### config.mk
export PLATFORM = ihp-sg13g2
export DESIGN_NAME = jtpopeye_rommux
export DESIGN_NICKNAME = d
export VERILOG_FILES = /design/src/rtl/jtpopeye_rommux.sv
export SDC_FILE = /design/constraint.sdc
export NUM_CORES = 1
export LEC_CHECK = 0
export BUFFER_PORTS_ARGS = -buffer_cell sg13g2_buf_2
export CAP_MARGIN = 0
export CORE_AREA = 30 30 210 195
export CTS_BUF_LIST = sg13g2_buf_4
export DETAILED_ROUTE_END_ITERATION = 10
export DIE_AREA = 0 0 240 225
export PLACE_DENSITY_LB_ADDON = 0.15
export SLEW_MARGIN = 0
export SYNTH_ARGS = -nofsm -noshare
export SYNTH_HDL_FRONTEND = slang
export SYNTH_SLANG_ARGS = --single-unit
### constraint.sdc
create_clock -name clk -period 1.46 [get_ports clk]
set_clock_uncertainty 0.15 [all_clocks]
set_input_delay 0.146 -clock clk [delete_from_list [all_inputs] [get_ports clk]]
set_output_delay 0.146 -clock clk [all_outputs]
set_load 0.01 [all_outputs]
### src/rtl/jtpopeye_rommux.sv
// jtpopeye_rommux: shares one SDRAM read port among CH ROM clients.
// Each client keeps a single-word cache (valid/tag/data). Misses are arbitrated
// either round-robin or by fixed priority. Only one SDRAM read is in flight at a time.
//
// state   | meaning
// --------+------------------------------------------------------------
// ST_IDLE | no read in flight; grant a pending channel if there is one
// ST_WAIT | read issued; hold sdram_req/sdram_addr until sdram_ack
`timescale 1ns/1ps

module jtpopeye_rommux #(
  parameter int              CH        = 3,
  parameter int              AW        = 15,
  parameter logic [CH*22-1:0] OFFSETS  = '0,
  parameter bit              RROBIN    = 1'b1,
  parameter int              READY_DLY = 4
) (
  input  logic              clk,
  input  logic              rst,
  input  logic              downloading,
  input  logic [CH-1:0]     ch_cs,
  input  logic [CH*AW-1:0]  ch_addr,
  output logic [CH*32-1:0]  ch_dout,
  output logic [CH-1:0]     ch_ok,
  output logic              sdram_req,
  output logic [21:0]       sdram_addr,
  input  logic              sdram_ack,
  input  logic [31:0]       data_read,
  output logic              ready
);

  localparam int IW = (CH > 1) ? $clog2(CH) : 1;
  localparam int CW = $clog2(READY_DLY + 2);

  typedef enum logic {ST_IDLE = 1'b0, ST_WAIT = 1'b1} state_t;

  state_t          state_q, state_d;
  logic [CH-1:0]   valid_q;
  logic [AW-1:0]   tag_q  [CH];
  logic [31:0]     data_q [CH];
  logic [IW-1:0]   gnt_q, gnt_d;
  logic [AW-1:0]   gaddr_q, gaddr_d;
  logic [IW-1:0]   last_q, last_d;
  logic [21:0]     saddr_q, saddr_d;
  logic            fill;
  logic [CW-1:0]   rcnt_q;
  logic            ready_q;

  logic [AW-1:0]   addr_a [CH];
  logic [21:0]     off_a  [CH];
  logic [CH-1:0]   hit;
  logic [CH-1:0]   pending;
  logic            sel_found;
  logic [IW-1:0]   sel_idx;
  logic [IW-1:0]   cand;

  // Search order for round-robin: one past the last grant, wrapping at CH.
  function automatic logic [IW-1:0] rr_idx(input logic [IW-1:0] last, input int k);
    int s;
    s = int'(last) + 1 + k;
    if (s >= CH) s = s - CH;
    return IW'(s);
  endfunction

  // Unpack per-channel addresses/offsets and evaluate hit and pending every cycle.
  always_comb begin
    for (int i = 0; i < CH; i++) begin
      addr_a[i]  = ch_addr[AW*i +: AW];
      off_a[i]   = OFFSETS[22*i +: 22];
      hit[i]     = valid_q[i] && (tag_q[i] == addr_a[i]);
      pending[i] = ch_cs[i] && !hit[i];
    end
  end

  // Arbiter: first pending channel in search order wins.
  always_comb begin
    sel_found = 1'b0;
    sel_idx   = '0;
    cand      = '0;
    for (int k = 0; k < CH; k++) begin
      cand = RROBIN ? rr_idx(last_q, k) : IW'(k);
      if (!sel_found && pending[cand]) begin
        sel_found = 1'b1;
        sel_idx   = cand;
      end
    end
  end

  // Next-state logic; downloading overrides everything, including a same-cycle ack.
  always_comb begin
    state_d = state_q;
    gnt_d   = gnt_q;
    gaddr_d = gaddr_q;
    last_d  = last_q;
    saddr_d = saddr_q;
    fill    = 1'b0;
    if (downloading) begin
      state_d = ST_IDLE;
    end else begin
      case (state_q)
        ST_IDLE: begin
          if (sel_found) begin
            state_d = ST_WAIT;
            gnt_d   = sel_idx;
            gaddr_d = addr_a[sel_idx];
            last_d  = sel_idx;
            saddr_d = off_a[sel_idx] + 22'(addr_a[sel_idx]);
          end
        end
        ST_WAIT: begin
          if (sdram_ack) begin
            state_d = ST_IDLE;
            fill    = 1'b1;
          end
        end
        default: state_d = ST_IDLE;
      endcase
    end
  end

  // State and request registers.
  always_ff @(posedge clk) begin
    if (rst) begin
      state_q <= ST_IDLE;
      gnt_q   <= '0;
      gaddr_q <= '0;
      last_q  <= IW'(CH - 1);
      saddr_q <= '0;
    end else begin
      state_q <= state_d;
      gnt_q   <= gnt_d;
      gaddr_q <= gaddr_d;
      last_q  <= last_d;
      saddr_q <= saddr_d;
    end
  end

  // Cache update: the fill is stored under the address latched at grant time.
  always_ff @(posedge clk) begin
    if (rst) begin
      valid_q <= '0;
      for (int i = 0; i < CH; i++) begin
        tag_q[i]  <= '0;
        data_q[i] <= '0;
      end
    end else if (downloading) begin
      valid_q <= '0;
    end else if (fill) begin
      valid_q[gnt_q] <= 1'b1;
      tag_q[gnt_q]   <= gaddr_q;
      data_q[gnt_q]  <= data_read;
    end
  end

  // Ready counter: READY_DLY quiet cycles after reset/download before ready rises.
  always_ff @(posedge clk) begin
    if (rst || downloading) begin
      rcnt_q  <= '0;
      ready_q <= 1'b0;
    end else if (!ready_q) begin
      rcnt_q <= rcnt_q + CW'(1);
      if (int'(rcnt_q) + 1 >= READY_DLY) ready_q <= 1'b1;
    end
  end

  // Outputs: request is a Moore output of WAIT; hit flags and data are combinational.
  always_comb begin
    sdram_req  = (state_q == ST_WAIT);
    sdram_addr = saddr_q;
    ready      = ready_q;
    ch_ok      = ch_cs & hit;
    for (int i = 0; i < CH; i++) ch_dout[32*i +: 32] = data_q[i];
  end

endmodule

=== Yosys cells after proc, flatten, opt, wreduce, memory -nomap -nowiden ===
Memories as Yosys holds them, arrays and structs flattened.
Cells that the tools add are included.

* Flip-flop bits (word level): 49
* Bits in writable memories: 141
* Word-level logic and storage cells: 99
* Memories kept: 2

{| class="wikitable"
|+ Memories
! memory !! words !! bits a word !! rd ports !! clocked after memory_dff !! wr ports !! RTL line !! RTL
|-
| data_q || 3 || 32 || 3 || 0 || 3 || 40 || <nowiki>logic [31:0] data_q [CH];</nowiki>
|-
| tag_q || 3 || 15 || 3 || 0 || 3 || 39 || <nowiki>logic [AW-1:0] tag_q [CH];</nowiki>
|}

* $add $sub $neg: 9
* Order comparisons: 10
* Eq/ne operators: 3
* Muxes and demuxes: 43
* Bitwise gates (word level): 5
* Reduce and logical (&&, ||, !) cells: 19

{| class="wikitable"
|+ Operators with widths
! cell !! count
|-
| equality test 15 bit || 3
|-
| two-way mux 15 bit || 3
|-
| binary-select mux 22 bit (select 2 bit) || 1
|-
| two-way mux 22 bit || 2
|-
| two-way mux 32 bit || 1
|-
| OR reduction 32 bit || 1
|-
| binary-select mux 15 bit (select 2 bit) || 1
|-
| adder 22 x 15 -> 22 bit || 1
|-
| two-way mux 1 bit || 22
|-
| two-way mux 2 bit || 8
|-
| OR reduction 15 bit || 1
|-
| less-than comparator 2 x 3 -> 1 bit, second input constant || 4
|-
| logical AND 1 bit || 9
|-
| adder 3 x 1 -> 4 bit, second input constant || 2
|-
| >= comparator 4 x 2 -> 1 bit, second input constant || 2
|-
| binary-select mux 1 bit (select 2 bit) || 3
|-
| subtractor 2 bit, second input constant || 3
|-
| zero test 1 bit || 5
|-
| adder 3 x 2 -> 4 bit, second input constant || 1
|-
| >= comparator 4 x 3 -> 1 bit, second input constant || 1
|-
| adder 2 x 1 -> 3 bit, second input constant || 1
|-
| adder 3 x 1 -> 3 bit, second input constant || 1
|-
| AND 3 bit || 1
|-
| >= comparator 3 x 2 -> 1 bit, second input constant || 1
|-
| 10 further kinds || 11
|}

=== Longest topological paths before layout ===
Gate-level depths: netlist (run 1).
An unclocked memory read counts as a cell.

* Depth after elaboration: 19
* Gate-level depth with buffers: 10

=== Worst setup path before layout (run 1) ===
Ideal clock, no wire load.

* Path kind: register -> register
* From: mem tag_q[2][4]
* To: reg gaddr_q[0]
* Library setup time: 0.127 ns
* Arrival time: 1.239 ns
* Required time: 1.183 ns
* Slack: -0.056 ns
* Stages on the path, launching flop included: 10
* Buffers on the path: 2
* Period minus slack after synthesis: 1.516 ns
* Path through: dfrbpq_1 -> xor2_1 -> nor4_1 -> nand4_1 -> and2_1 -> and3_2 -> or3_1 -> buf_8 -> buf_16 -> o21ai_1

{| class="wikitable"
|+ RTL lines
! element !! RTL line !! RTL
|-
| start, declared || 39 ||
|-
| end signal, assigned || 132 || <nowiki>gaddr_q <= gaddr_d;</nowiki>
|-
| end, declared || 42 || <nowiki>logic [AW-1:0] gaddr_q, gaddr_d;</nowiki>
|}

==> results of run 1 <==
critical path, stage by stage (launching register included):
cell and delay, ns:
dfrbpq_2 0.20, xor2_1 0.12, nor4_2 0.24, nand4_1 0.23, buf_1 0.13, buf_4 0.08
a22oi_1 0.09, and4_2 0.23, buf_2 0.12, a22oi_1 0.08, o21ai_1 0.05
worst paths after layout:
path,from,endpoint,slack (ns),cells past startpoint
max,tag_q[0][8]$_SDFFCE_PN0P_,sdram_addr[6]$_SDFFE_PP0P_,-0.39,10
min,ch_cs[2],sdram_req$_SDFF_PP0_,0.04,5
max reg2reg,tag_q[0][8]$_SDFFCE_PN0P_,sdram_addr[6]$_SDFFE_PP0P_,-0.39,10
min reg2reg,data_q[1][0]$_SDFFCE_PN0P_,data_q[1][0]$_SDFFCE_PN0P_,0.15,2
per-stage QoR:
stage          setup WS, ns  util, %  hold WS [ns]  power [mW]  area, sq um
5_1_grt              -0.472     70.9       0.00176        9.76        20700
2_1_floorplan       -0.0312        -        0.0858        6.69        15600
6_report             -0.393     70.9        0.0416        9.47        20700
3_5_place_dp         -0.448     63.0         0.137        6.98        18400
4_1_cts              -0.399     70.4        0.0165        9.45        20600
3_3_place_gp         -0.409     63.0         0.135        6.98        18400
cell type report:
class / count / area share [%]
Sequential cell: 167 / 39.6
Multi-Input combinational cell: 588 / 26.5
Timing Repair Buffer: 467 / 23.2
Tie cell: 174 / 6.11
Clock buffer: 49 / 3.44
Inverter: 39 / 1.03
Clock inverter: 7 / 0.184
metal layers:
layer | up-vias | wire length, um
Metal1 | 4023 | -
Metal2 | 3563 | 21400
Metal3 | 168 | 17100
Metal4 | 0 | 1200
Metal5 | - | 0
cells in the final DEF, fill, tap and decap left out, types with 15 or more instances in the layout:
cell,count
dlygate4sd3_1,82
a22oi_1,18
buf_4,61
xor2_1,39
mux2_1,16
inv_1,46
buf_1,139
tiehi,167
a21oi_1,147
dfrbpq_1,161
buf_2,224
o21ai_1,15
nand2_1,286
Yosys cell counts (all sizes together):
cell / n / area (sq um)
nor3: 3 / 27.2
and3: 3 / 38.1
nand2b: 1 / 9.07
and2: 7 / 63.5
nor2b: 3 / 27.2
o21ai: 15 / 136
nor2: 10 / 72.6
inv: 39 / 212
nand2: 288 / 2090
tiehi: 1 / 7.26
nand3: 4 / 36.3
mux2: 16 / 290
a21oi: 147 / 1330
or2: 1 / 9.07
or3: 1 / 12.7
and4: 3 / 43.5
dfrbpq: 167 / 8180
or4: 1 / 14.5
xnor2: 8 / 116
nor4: 12 / 196
buf: 66 / 597
a22oi: 18 / 195
nand4: 6 / 65.3
tielo: 1 / 7.26
xor2: 39 / 566
a221oi: 2 / 29.0
cells by family after synthesis:
logic type      share of synthesized area [%]
compound gates                           11.8
other cells                             0.101
flops                                    56.9
buf+inv                                  5.63
xor+xnor                                 4.75
simple gates                             18.8
mux                                      2.02
sequential cells by signal, indices dropped and copies added, names as in the netlist, 2 cells and up:
name        flops
tag_q          45
valid_q         3
rcnt_q          3
gnt_q           2
gaddr_q         2
sdram_addr     13
data_q         96
repair_timing:
| item | in CTS | in global routing |
|---|---|---|
| endpoints found under the setup margin | 26 | 114 |
| gates resized for setup | 18 | 15 |
| hold endpoints to repair | 126 | 1 |
| hold buffers | 80 | 2 |
| gates cloned | 0 | 0 |
| setup buffers | 3 | 1 |
| pin swaps | 10 | 15 |
power groups by stage:
stage               Clock, mW  Sequential (mW)  Combinational [mW]
floorplan                   0             6.40               0.294
global placement            0             6.41               0.565
detailed placement          0             6.41               0.571
CTS                      2.40             6.34               0.715
global route             2.61             6.34               0.806
finish                   2.39             6.34               0.742
==> reports/metrics.cfg, run 1 <==
[outcome]
status=finished, violations left
failed_checks=max-fanout violations, negative setup slack

[grt]
use_metal3_pct=14.9
grt_usage_pct=9.64
grt_max_degree=17
metal2_usage_pct=24.7
grt_pass1_wl_um=59100
top_usage_layer=Metal2
grt_overflow=0
grt_pass1_vias=8111
antenna_found_initial=0
metal4_usage_pct=0

[route]
wl_um=39800
drtIter0Drc=357
avgViaCountPerCell=5.20
dr_total_vias=7754
drc_errors=0
ant_nets=0
wl_per_cell_um=26.7
dr.pass1.iters=4

[synth]
synthDistinctLibCells=32
netlist_area_sq_mm=0.0144
yosysSeqAreaShare_pct=56.9
ys_seq_elements=167
yosys_warnings=1
synthCells=862
avgSynthCellArea_sq_um=16.7

[power_and_ir_drop]
p_sw_mw=1.58
p_per_area_mw_per_mm2=458
p_sw_share_pct=16.7
p_clk_share_pct=25.3
comb_power_share_pct=7.8
internal-power_mw=7.89
p_leak_nw=653
peakVddDrop_mv=7.94
power_frac_seq_pct=66.9

[clock_network]
clk_latency_ns=0.40
cts_buffer_depth=3
h-tree-depth=5
root_buffer=buf_4
clkTransAtPathRegs_ns=0.04
cts_tree=built
clock_sinks=167
cts_made_buffers=49

[final_layout]
nets=1570
multi_input_area_sq_mm=0.00547
nFillCells=1408
n_antenna_cell=0
seq_area_sq_mm=0.00819
area_growth_pct=43.8
drive_above_1_share_pct=21.7
stdcell_count=1491

[place]
dp_cells=1351
dp_hpwl_um=31100
gp_congestion=0.559
io_buffers=199

[timing]
tightestPinTransition_ns=0.227
fmax_mhz=540
hold_viol_final=0
drv_fanout=1
setup_violations=21
min_period_over_period_pct=127
rsz0062_at_grt=yes
slew_headroom_pct=90.9
final-max-slew-violation-count=0
tns_ns=-7.06
setup_ws_ns=-0.393
period_minus_slack_ns=1.85

[worst_hold_path]
hold_path.class=input port to flip-flop

[floorplan]
die_w_um=240
ios=207
core-area_sq_mm=0.0292
start_util_pct=49.3
row_count=43
n_tap_cell=0
die_y_um=225
die_area_sq_mm=0.0540

[critical_path]
crit_arrival_ns=1.97
cp_max_fo=4
worst_ep_required_time_ns=1.58
cp-end-kind=flip-flop
criticalPathCategory=flip-flop to flip-flop
critPathLaunchType=flip-flop

[job]
max_cap_violations=0

Note: power is estimated with default switching activity, not from simulation.
==> run 2, diff against run 1 <==
- BUFFER_PORTS_ARGS: -buffer_cell sg13g2_buf_2 -> -buffer_cell sg13g2_buf_4
- TNS_END_PERCENT: default -> 50
==> reports/metrics.cfg, run 2 (synthesized netlist as in run 1, its figures left out) <==
[critical_path]
crit_chain=xnor2_1 > and4_1 > nand4_1 > buf_2 > buf_8 > nand2_2 > nand4_1 > buf_2 > buf_8 > mux2_1 > o21ai_1
reg2reg_depth=11  ; +1
critPathSlowestCell=and4_1
cp_max_fo=8  ; +4
criticalPathCategory=flip-flop to flip-flop
crit_arrival_ns=1.91  ; -0.06 ns
r2r-start=tag_q[0][3]$_SDFFCE_PN0P_
cp.depth=11  ; +1
worst_ep_required_time_ns=1.57  ; about the same
cpPeakStageDelay_ns=0.21  ; -0.03 ns
path_buf_inv=4  ; +1
timing.rr.end=sdram_addr[11]$_SDFFE_PP0P_
critPathTopFamily=simple AND/OR/NAND/NOR gates
r2r_slack_ns=-0.34  ; +0.05 ns
cp-end-kind=flip-flop
critPathLaunchType=flip-flop

[floorplan]
row_count=43  ; unchanged
die_y_um=225  ; unchanged
die_area_sq_mm=0.0540  ; unchanged
ios=207  ; unchanged
core-area_sq_mm=0.0292  ; unchanged
start_util_pct=49.3  ; unchanged
die_w_um=240  ; unchanged
n_tap_cell=0  ; unchanged

[route]
drtIter0Drc=442  ; +24%
drc_errors=0  ; unchanged
dr_total_vias=7828  ; +0.95%
avgViaCountPerCell=5.22  ; +0.42%
dr.pass1.iters=5  ; +1
wl_um=40500  ; +1.7%
wl_per_cell_um=27.0  ; +1.2%
ant_nets=0  ; unchanged

[timing]
fmax_mhz=554  ; +2.7%
hold_viol_final=0  ; unchanged
rsz0062_at_grt=yes
setup_violations=21  ; unchanged
tightestPinTransition_ns=0.242  ; +0.0143 ns
final-max-slew-violation-count=0  ; unchanged
hold_ws_ns=0.0884  ; +0.0468 ns
min_period_over_period_pct=124  ; -3.4 points
drv_fanout=1  ; unchanged
slew_headroom_pct=90.4  ; -0.57 points
setup_ws_ns=-0.344  ; +0.0494 ns
period_minus_slack_ns=1.80  ; -0.0494 ns

[worst_hold_path]
min_path_cells=6  ; +1
holdCritStartpoint=ch_cs[2]
holdPathEnd=sdram_req$_SDFF_PP0_
hold_path.class=input port to flip-flop

[clock_network]
clk_latency_ns=0.39  ; about the same
clkTransAtPathRegs_ns=0.04  ; about the same
cts_made_buffers=49  ; unchanged
h-tree-depth=5  ; unchanged
cts_tree=built
clock_sinks=167  ; unchanged
cts_buffer_depth=3  ; unchanged
root_buffer=buf_4

[final_layout]
multi_input_area_sq_mm=0.00547  ; about the same
seq_area_sq_mm=0.00820  ; about the same
n_antenna_cell=0  ; unchanged
post-route-util_pct=75.2  ; +4.4 points
layout_common_cells=284 x nand2_1, 253 x buf_4, 167 x tiehi
final_common_cell=nand2_1
nets=1578  ; +0.51%
largest_reg_flops=96  ; unchanged
nFillCells=1300  ; -7.7%
area_growth_pct=52.7
regMostFlops=data_q
drive_above_1_share_pct=22.0  ; +0.35 points

[place]
gp_congestion=0.563  ; +0.73%
dp_hpwl_um=31300  ; +0.56%
dp_slack_ns=-0.329  ; +0.120 ns
io_buffers=199  ; unchanged

[grt]
grt_max_degree=17  ; unchanged
antenna_found_initial=0  ; unchanged
grt_overflow=0  ; unchanged
grt_usage_pct=9.89  ; +0.25 points
grt_pass1_vias=8144  ; +0.41%
grt_pass1_wl_um=60900  ; +3.0%

[job]
max_cap_violations=0  ; unchanged

[outcome]
status=finished, violations left
failed_checks=max-fanout violations, negative setup slack

[power_and_ir_drop]
p_total_mw=9.58  ; +1.2%
p_leak_nw=614  ; -6.0%
peakVddDrop_mv=6.97  ; -12%
p_per_area_mw_per_mm2=437  ; -4.7%

-- run 2: cell types whose count changed in the layout (fill, tap and decap cells not counted), moves of 2 or more --
cell	delta
buf_1	+6
buf_2	-201
buf_4	+192
buf_8	+11
dfrbpq_1	-2
dfrbpq_2	+2
nand2_1	-2
nand2_2	+2
-- run 2: where the power goes --
group,switching (mW),internal [mW]
registers,0.0691,6.27
logic,0.378,0.460
clock network,1.16,1.24
-- run 2: worst max path at each step --
stage	startpoint	slack [ns]	end
3_5_place_dp	ch_addr[6]	-0.33	sdram_addr[2]$_SDFFE_PP0P_
4_1_cts	tag_q[0][6]$_SDFFCE_PN0P_	-0.28	ch_ok[0]
5_1_grt	tag_q[0][11]$_SDFFCE_PN0P_	-0.44	sdram_addr[11]$_SDFFE_PP0P_
6_report	tag_q[0][3]$_SDFFCE_PN0P_	-0.34	sdram_addr[11]$_SDFFE_PP0P_
3_3_place_gp	ch_addr[11]	-0.24	gaddr_q[0]$_SDFFE_PP0P_
2_1_floorplan	tag_q[1][9]$_SDFFCE_PN0P_	-0.03	gaddr_q[0]$_SDFFE_PP0P_
-- run 2: routing by layer --
metal / track usage, % / vias to the layer above / routed length [um] / share of wire, %
Metal4: 0.208 / 2 / 1150 / 2.8
Metal5: 0 / - / 12 / 0.030
Metal3: 15.3 / 175 / 17500 / 43
Metal1: - / 4045 / - / -
Metal2: 25.2 / 3606 / 21900 / 54
-- run 2: what timing repair did --
action                     CTS  global route
hold buffers                82             0
gates resized for setup     26            24
setup buffers                5             3
setup endpoints to repair   85           121
hold endpoints to repair   122             0
pin swaps                   31            29
gates cloned                 0             0
-- run 2: final cells by class --
cell class / instances / share of cell area (%)
inverter: 39 / 0.967
clock buffer: 49 / 3.24
multi-input combinational: 588 / 24.9
sequential: 167 / 37.3
timing repair buffer: 475 / 27.6
clock inverter: 7 / 0.174
tie: 174 / 5.75
-- run 2: worst register-to-register path: stages (launching register included) --
cell and delay (ns):
dfrbpq_1 0.20, xnor2_1 0.15, and4_1 0.21, nand4_1 0.13, buf_2 0.13, buf_8 0.08
nand2_2 0.03, nand4_1 0.13, buf_2 0.14, buf_8 0.10, mux2_1 0.14, o21ai_1 0.10
-- run 2: per-stage QoR --
stage	setup TNS [ns]	instance area (sq um)	std cells
detailed placement	-6.41	19500	1353
global route	-8.16	22000	1499
global placement	-3.88	19500	1353
finish	-6.10	22000	1499
CTS	-5.07	21800	1496
floorplan	-0.312	15600	1034
==> run 3, diff against run 2 <==
- CORE_AREA: 30 30 210 195 -> 30 30 245 227
- DIE_AREA: 0 0 240 225 -> 0 0 275 257
- clock period: 1.46 -> 2.2 ns (I/O delays scaled with it)
==> reports/metrics.cfg, run 3 (synthesized netlist as in run 1, its figures left out) <==
[outcome]
status=finished, violations left
failed_checks=max-fanout violations

[timing]
hold_ws_ns=0.0192  ; -0.0692 ns
setup_violations=0  ; -100%
hold_viol_final=0  ; unchanged
setup_ws_ns=0.0992  ; +0.443 ns
period_minus_slack_ns=2.10
slew_headroom_pct=84.1  ; -6.2 points
tightestPinTransition_ns=0.398  ; +0.156 ns
rsz0062_at_grt=no
final-max-slew-violation-count=0  ; unchanged
min_period_over_period_pct=95.5
fmax_mhz=476
drv_fanout=1  ; unchanged
tns_ns=0  ; +6.10 ns

[final_layout]
seq_area_sq_mm=0.00818  ; -0.18%
regMostFlops=data_q
post-route-cell-area_sq_mm=0.0207  ; -5.9%
layout_common_cells=288 x nand2_1, 252 x buf_4, 167 x dfrbpq_1, 167 x tiehi, 147 x a21oi_1
multi_input_area_sq_mm=0.00537  ; -1.9%
nets=1467  ; -7.0%
n_antenna_cell=0  ; unchanged
drive_above_1_share_pct=19.4  ; -2.6 points
largest_reg_flops=96  ; unchanged
nFillCells=2508  ; +93%
area_growth_pct=43.7
final_common_cell=nand2_1

[worst_hold_path]
holdCritStartpoint=ch_cs[1]
hold_path.class=input port to flip-flop

[clock_network]
cts_tree=built
cts_buffer_depth=3  ; unchanged
root_buffer=buf_4
clock_sinks=167  ; unchanged
cts_made_buffers=49  ; unchanged
clkTransAtPathRegs_ns=0.04  ; about the same
cts_resized=0  ; -100%
h-tree-depth=5  ; unchanged
clk_latency_ns=0.40  ; about the same

[place]
gp_congestion=0.553  ; -1.8%
post_dp_cell_area_sq_mm=0.0186  ; -4.8%
io_buffers=199  ; unchanged
dp_hpwl_um=32300  ; +3.2%
dp_slack_ns=-0.0661  ; +0.263 ns

[route]
avgViaCountPerCell=5.08  ; -2.8%
wl_um=39800  ; -1.6%
wl_metal2_um=20600  ; -5.9%
wl_per_cell_um=28.7  ; +6.3%
wl_metal3_um=18900  ; +8.0%
dr.pass1.iters=4  ; -1
ant_nets=0  ; unchanged
dr_total_vias=7045  ; -10%
drc_errors=0  ; unchanged
drtIter0Drc=195  ; -56%
dr_wl_metal4_um=419  ; -64%

[critical_path]
critPathLaunchType=input port
worst_ep_required_time_ns=2.31  ; +0.74 ns
cp_max_fo=8  ; unchanged
r2r-start=tag_q[2][1]$_SDFFCE_PN0P_
cp-end-kind=flip-flop
criticalPathCategory=input port to flip-flop
crit_arrival_ns=2.21  ; +0.30 ns
cp-startpoint=ch_addr[31]

[floorplan]
row_count=52  ; +21%
die_y_um=257  ; +14%
ios=207  ; unchanged
start_util_pct=34.1  ; -15 points
core-area_sq_mm=0.0422  ; +45%
die_area_sq_mm=0.0707  ; +31%
die_w_um=275  ; +15%
n_tap_cell=0  ; unchanged

[power_and_ir_drop]
p_sw_share_pct=17.1  ; +0.32 points
peakVddDrop_mv=23.3  ; +230%
p_per_area_mw_per_mm2=307  ; -30%
comb_power_share_pct=7.8  ; -0.9 points
p_sw_mw=1.08  ; -33%
p_leak_nw=1460  ; +140%
internal-power_mw=5.25  ; -34%
power_frac_seq_pct=66.5  ; +0.3 points
p_total_mw=6.33  ; -34%
p_clk_share_pct=25.7  ; +0.6 points

[grt]
grt_pass1_wl_um=58400  ; -4.1%
grt_pass1_vias=7716  ; -5.3%
grt_overflow=0  ; unchanged
antenna_found_initial=0  ; unchanged
grt_max_degree=17  ; unchanged
grt_usage_pct=7.41  ; -2.5 points

[job]
max_cap_violations=0  ; unchanged

-- run 3: changes by cell type in the layout (fill, tap and decap cells not counted), sizes merged --
cell	delta
buf	-108
dlygate4sd3	-3
-- run 3: path summary, 6_finish.rpt --
kind / endpoint / slack [ns] / cells past startpoint
hold / removal: sdram_req$_SDFF_PP0_ / 0.02 / 4
setup reg to reg: sdram_addr[10]$_SDFFE_PP0P_ / 0.21 / 8
setup / recovery: sdram_addr[10]$_SDFFE_PP0P_ / 0.1 / 10
hold reg to reg: data_q[0][22]$_SDFFCE_PN0P_ / 0.15 / 2
-- run 3: power groups by stage --
stage	combinational, mW	sequential [mW]	clock (mW)
global placement	0.406	4.26	0
finish	0.496	4.21	1.63
CTS	0.496	4.21	1.66
floorplan	0.191	4.25	0
global route	0.542	4.21	1.79
detailed placement	0.405	4.26	0
-- run 3: worst max-delay path, cell delays in order --
cell and delay, ns:
dlygate4sd3_1 0.38, buf_4 0.09, xor2_1 0.10, nor4_1 0.19, nand4_1 0.34, and2_1 0.19
and3_2 0.12, or3_1 0.24, buf_1 0.20, o21ai_1 0.13
-- run 3: metrics by stage --
stage / instances / util, %
2_1_floorplan: 1034 / -
3_3_place_gp: 1249 / 44.1
3_5_place_dp: 1249 / 44.1
4_1_cts: 1384 / 48.9
5_1_grt: 1388 / 49.0
6_report: 1388 / 49.0
-- run 3: per-layer routing --
metal	global-route usage [%]	part of all wire, %	vias up
Metal5	0	0	-
Metal4	0.0552	1.1	0
Metal3	12.7	47	61
Metal2	17.3	52	3164
Metal1	-	-	3820
-- run 3: timing repair --
action | CTS | global route
setup endpoints to repair | 0 | 9
endpoints found under the hold margin | 112 | 0
setup buffers | 0 | 4
hold buffers | 79 | 0
-- run 3: cell type report --
cell class | count | area share [%]
Clock buffer | 49 | 3.44
Clock inverter | 7 | 0.184
Inverter | 39 | 1.03
Multi-Input combinational cell | 588 | 26.0
Sequential cell | 167 | 39.6
Tie cell | 174 | 6.11
Timing Repair Buffer | 364 | 23.6
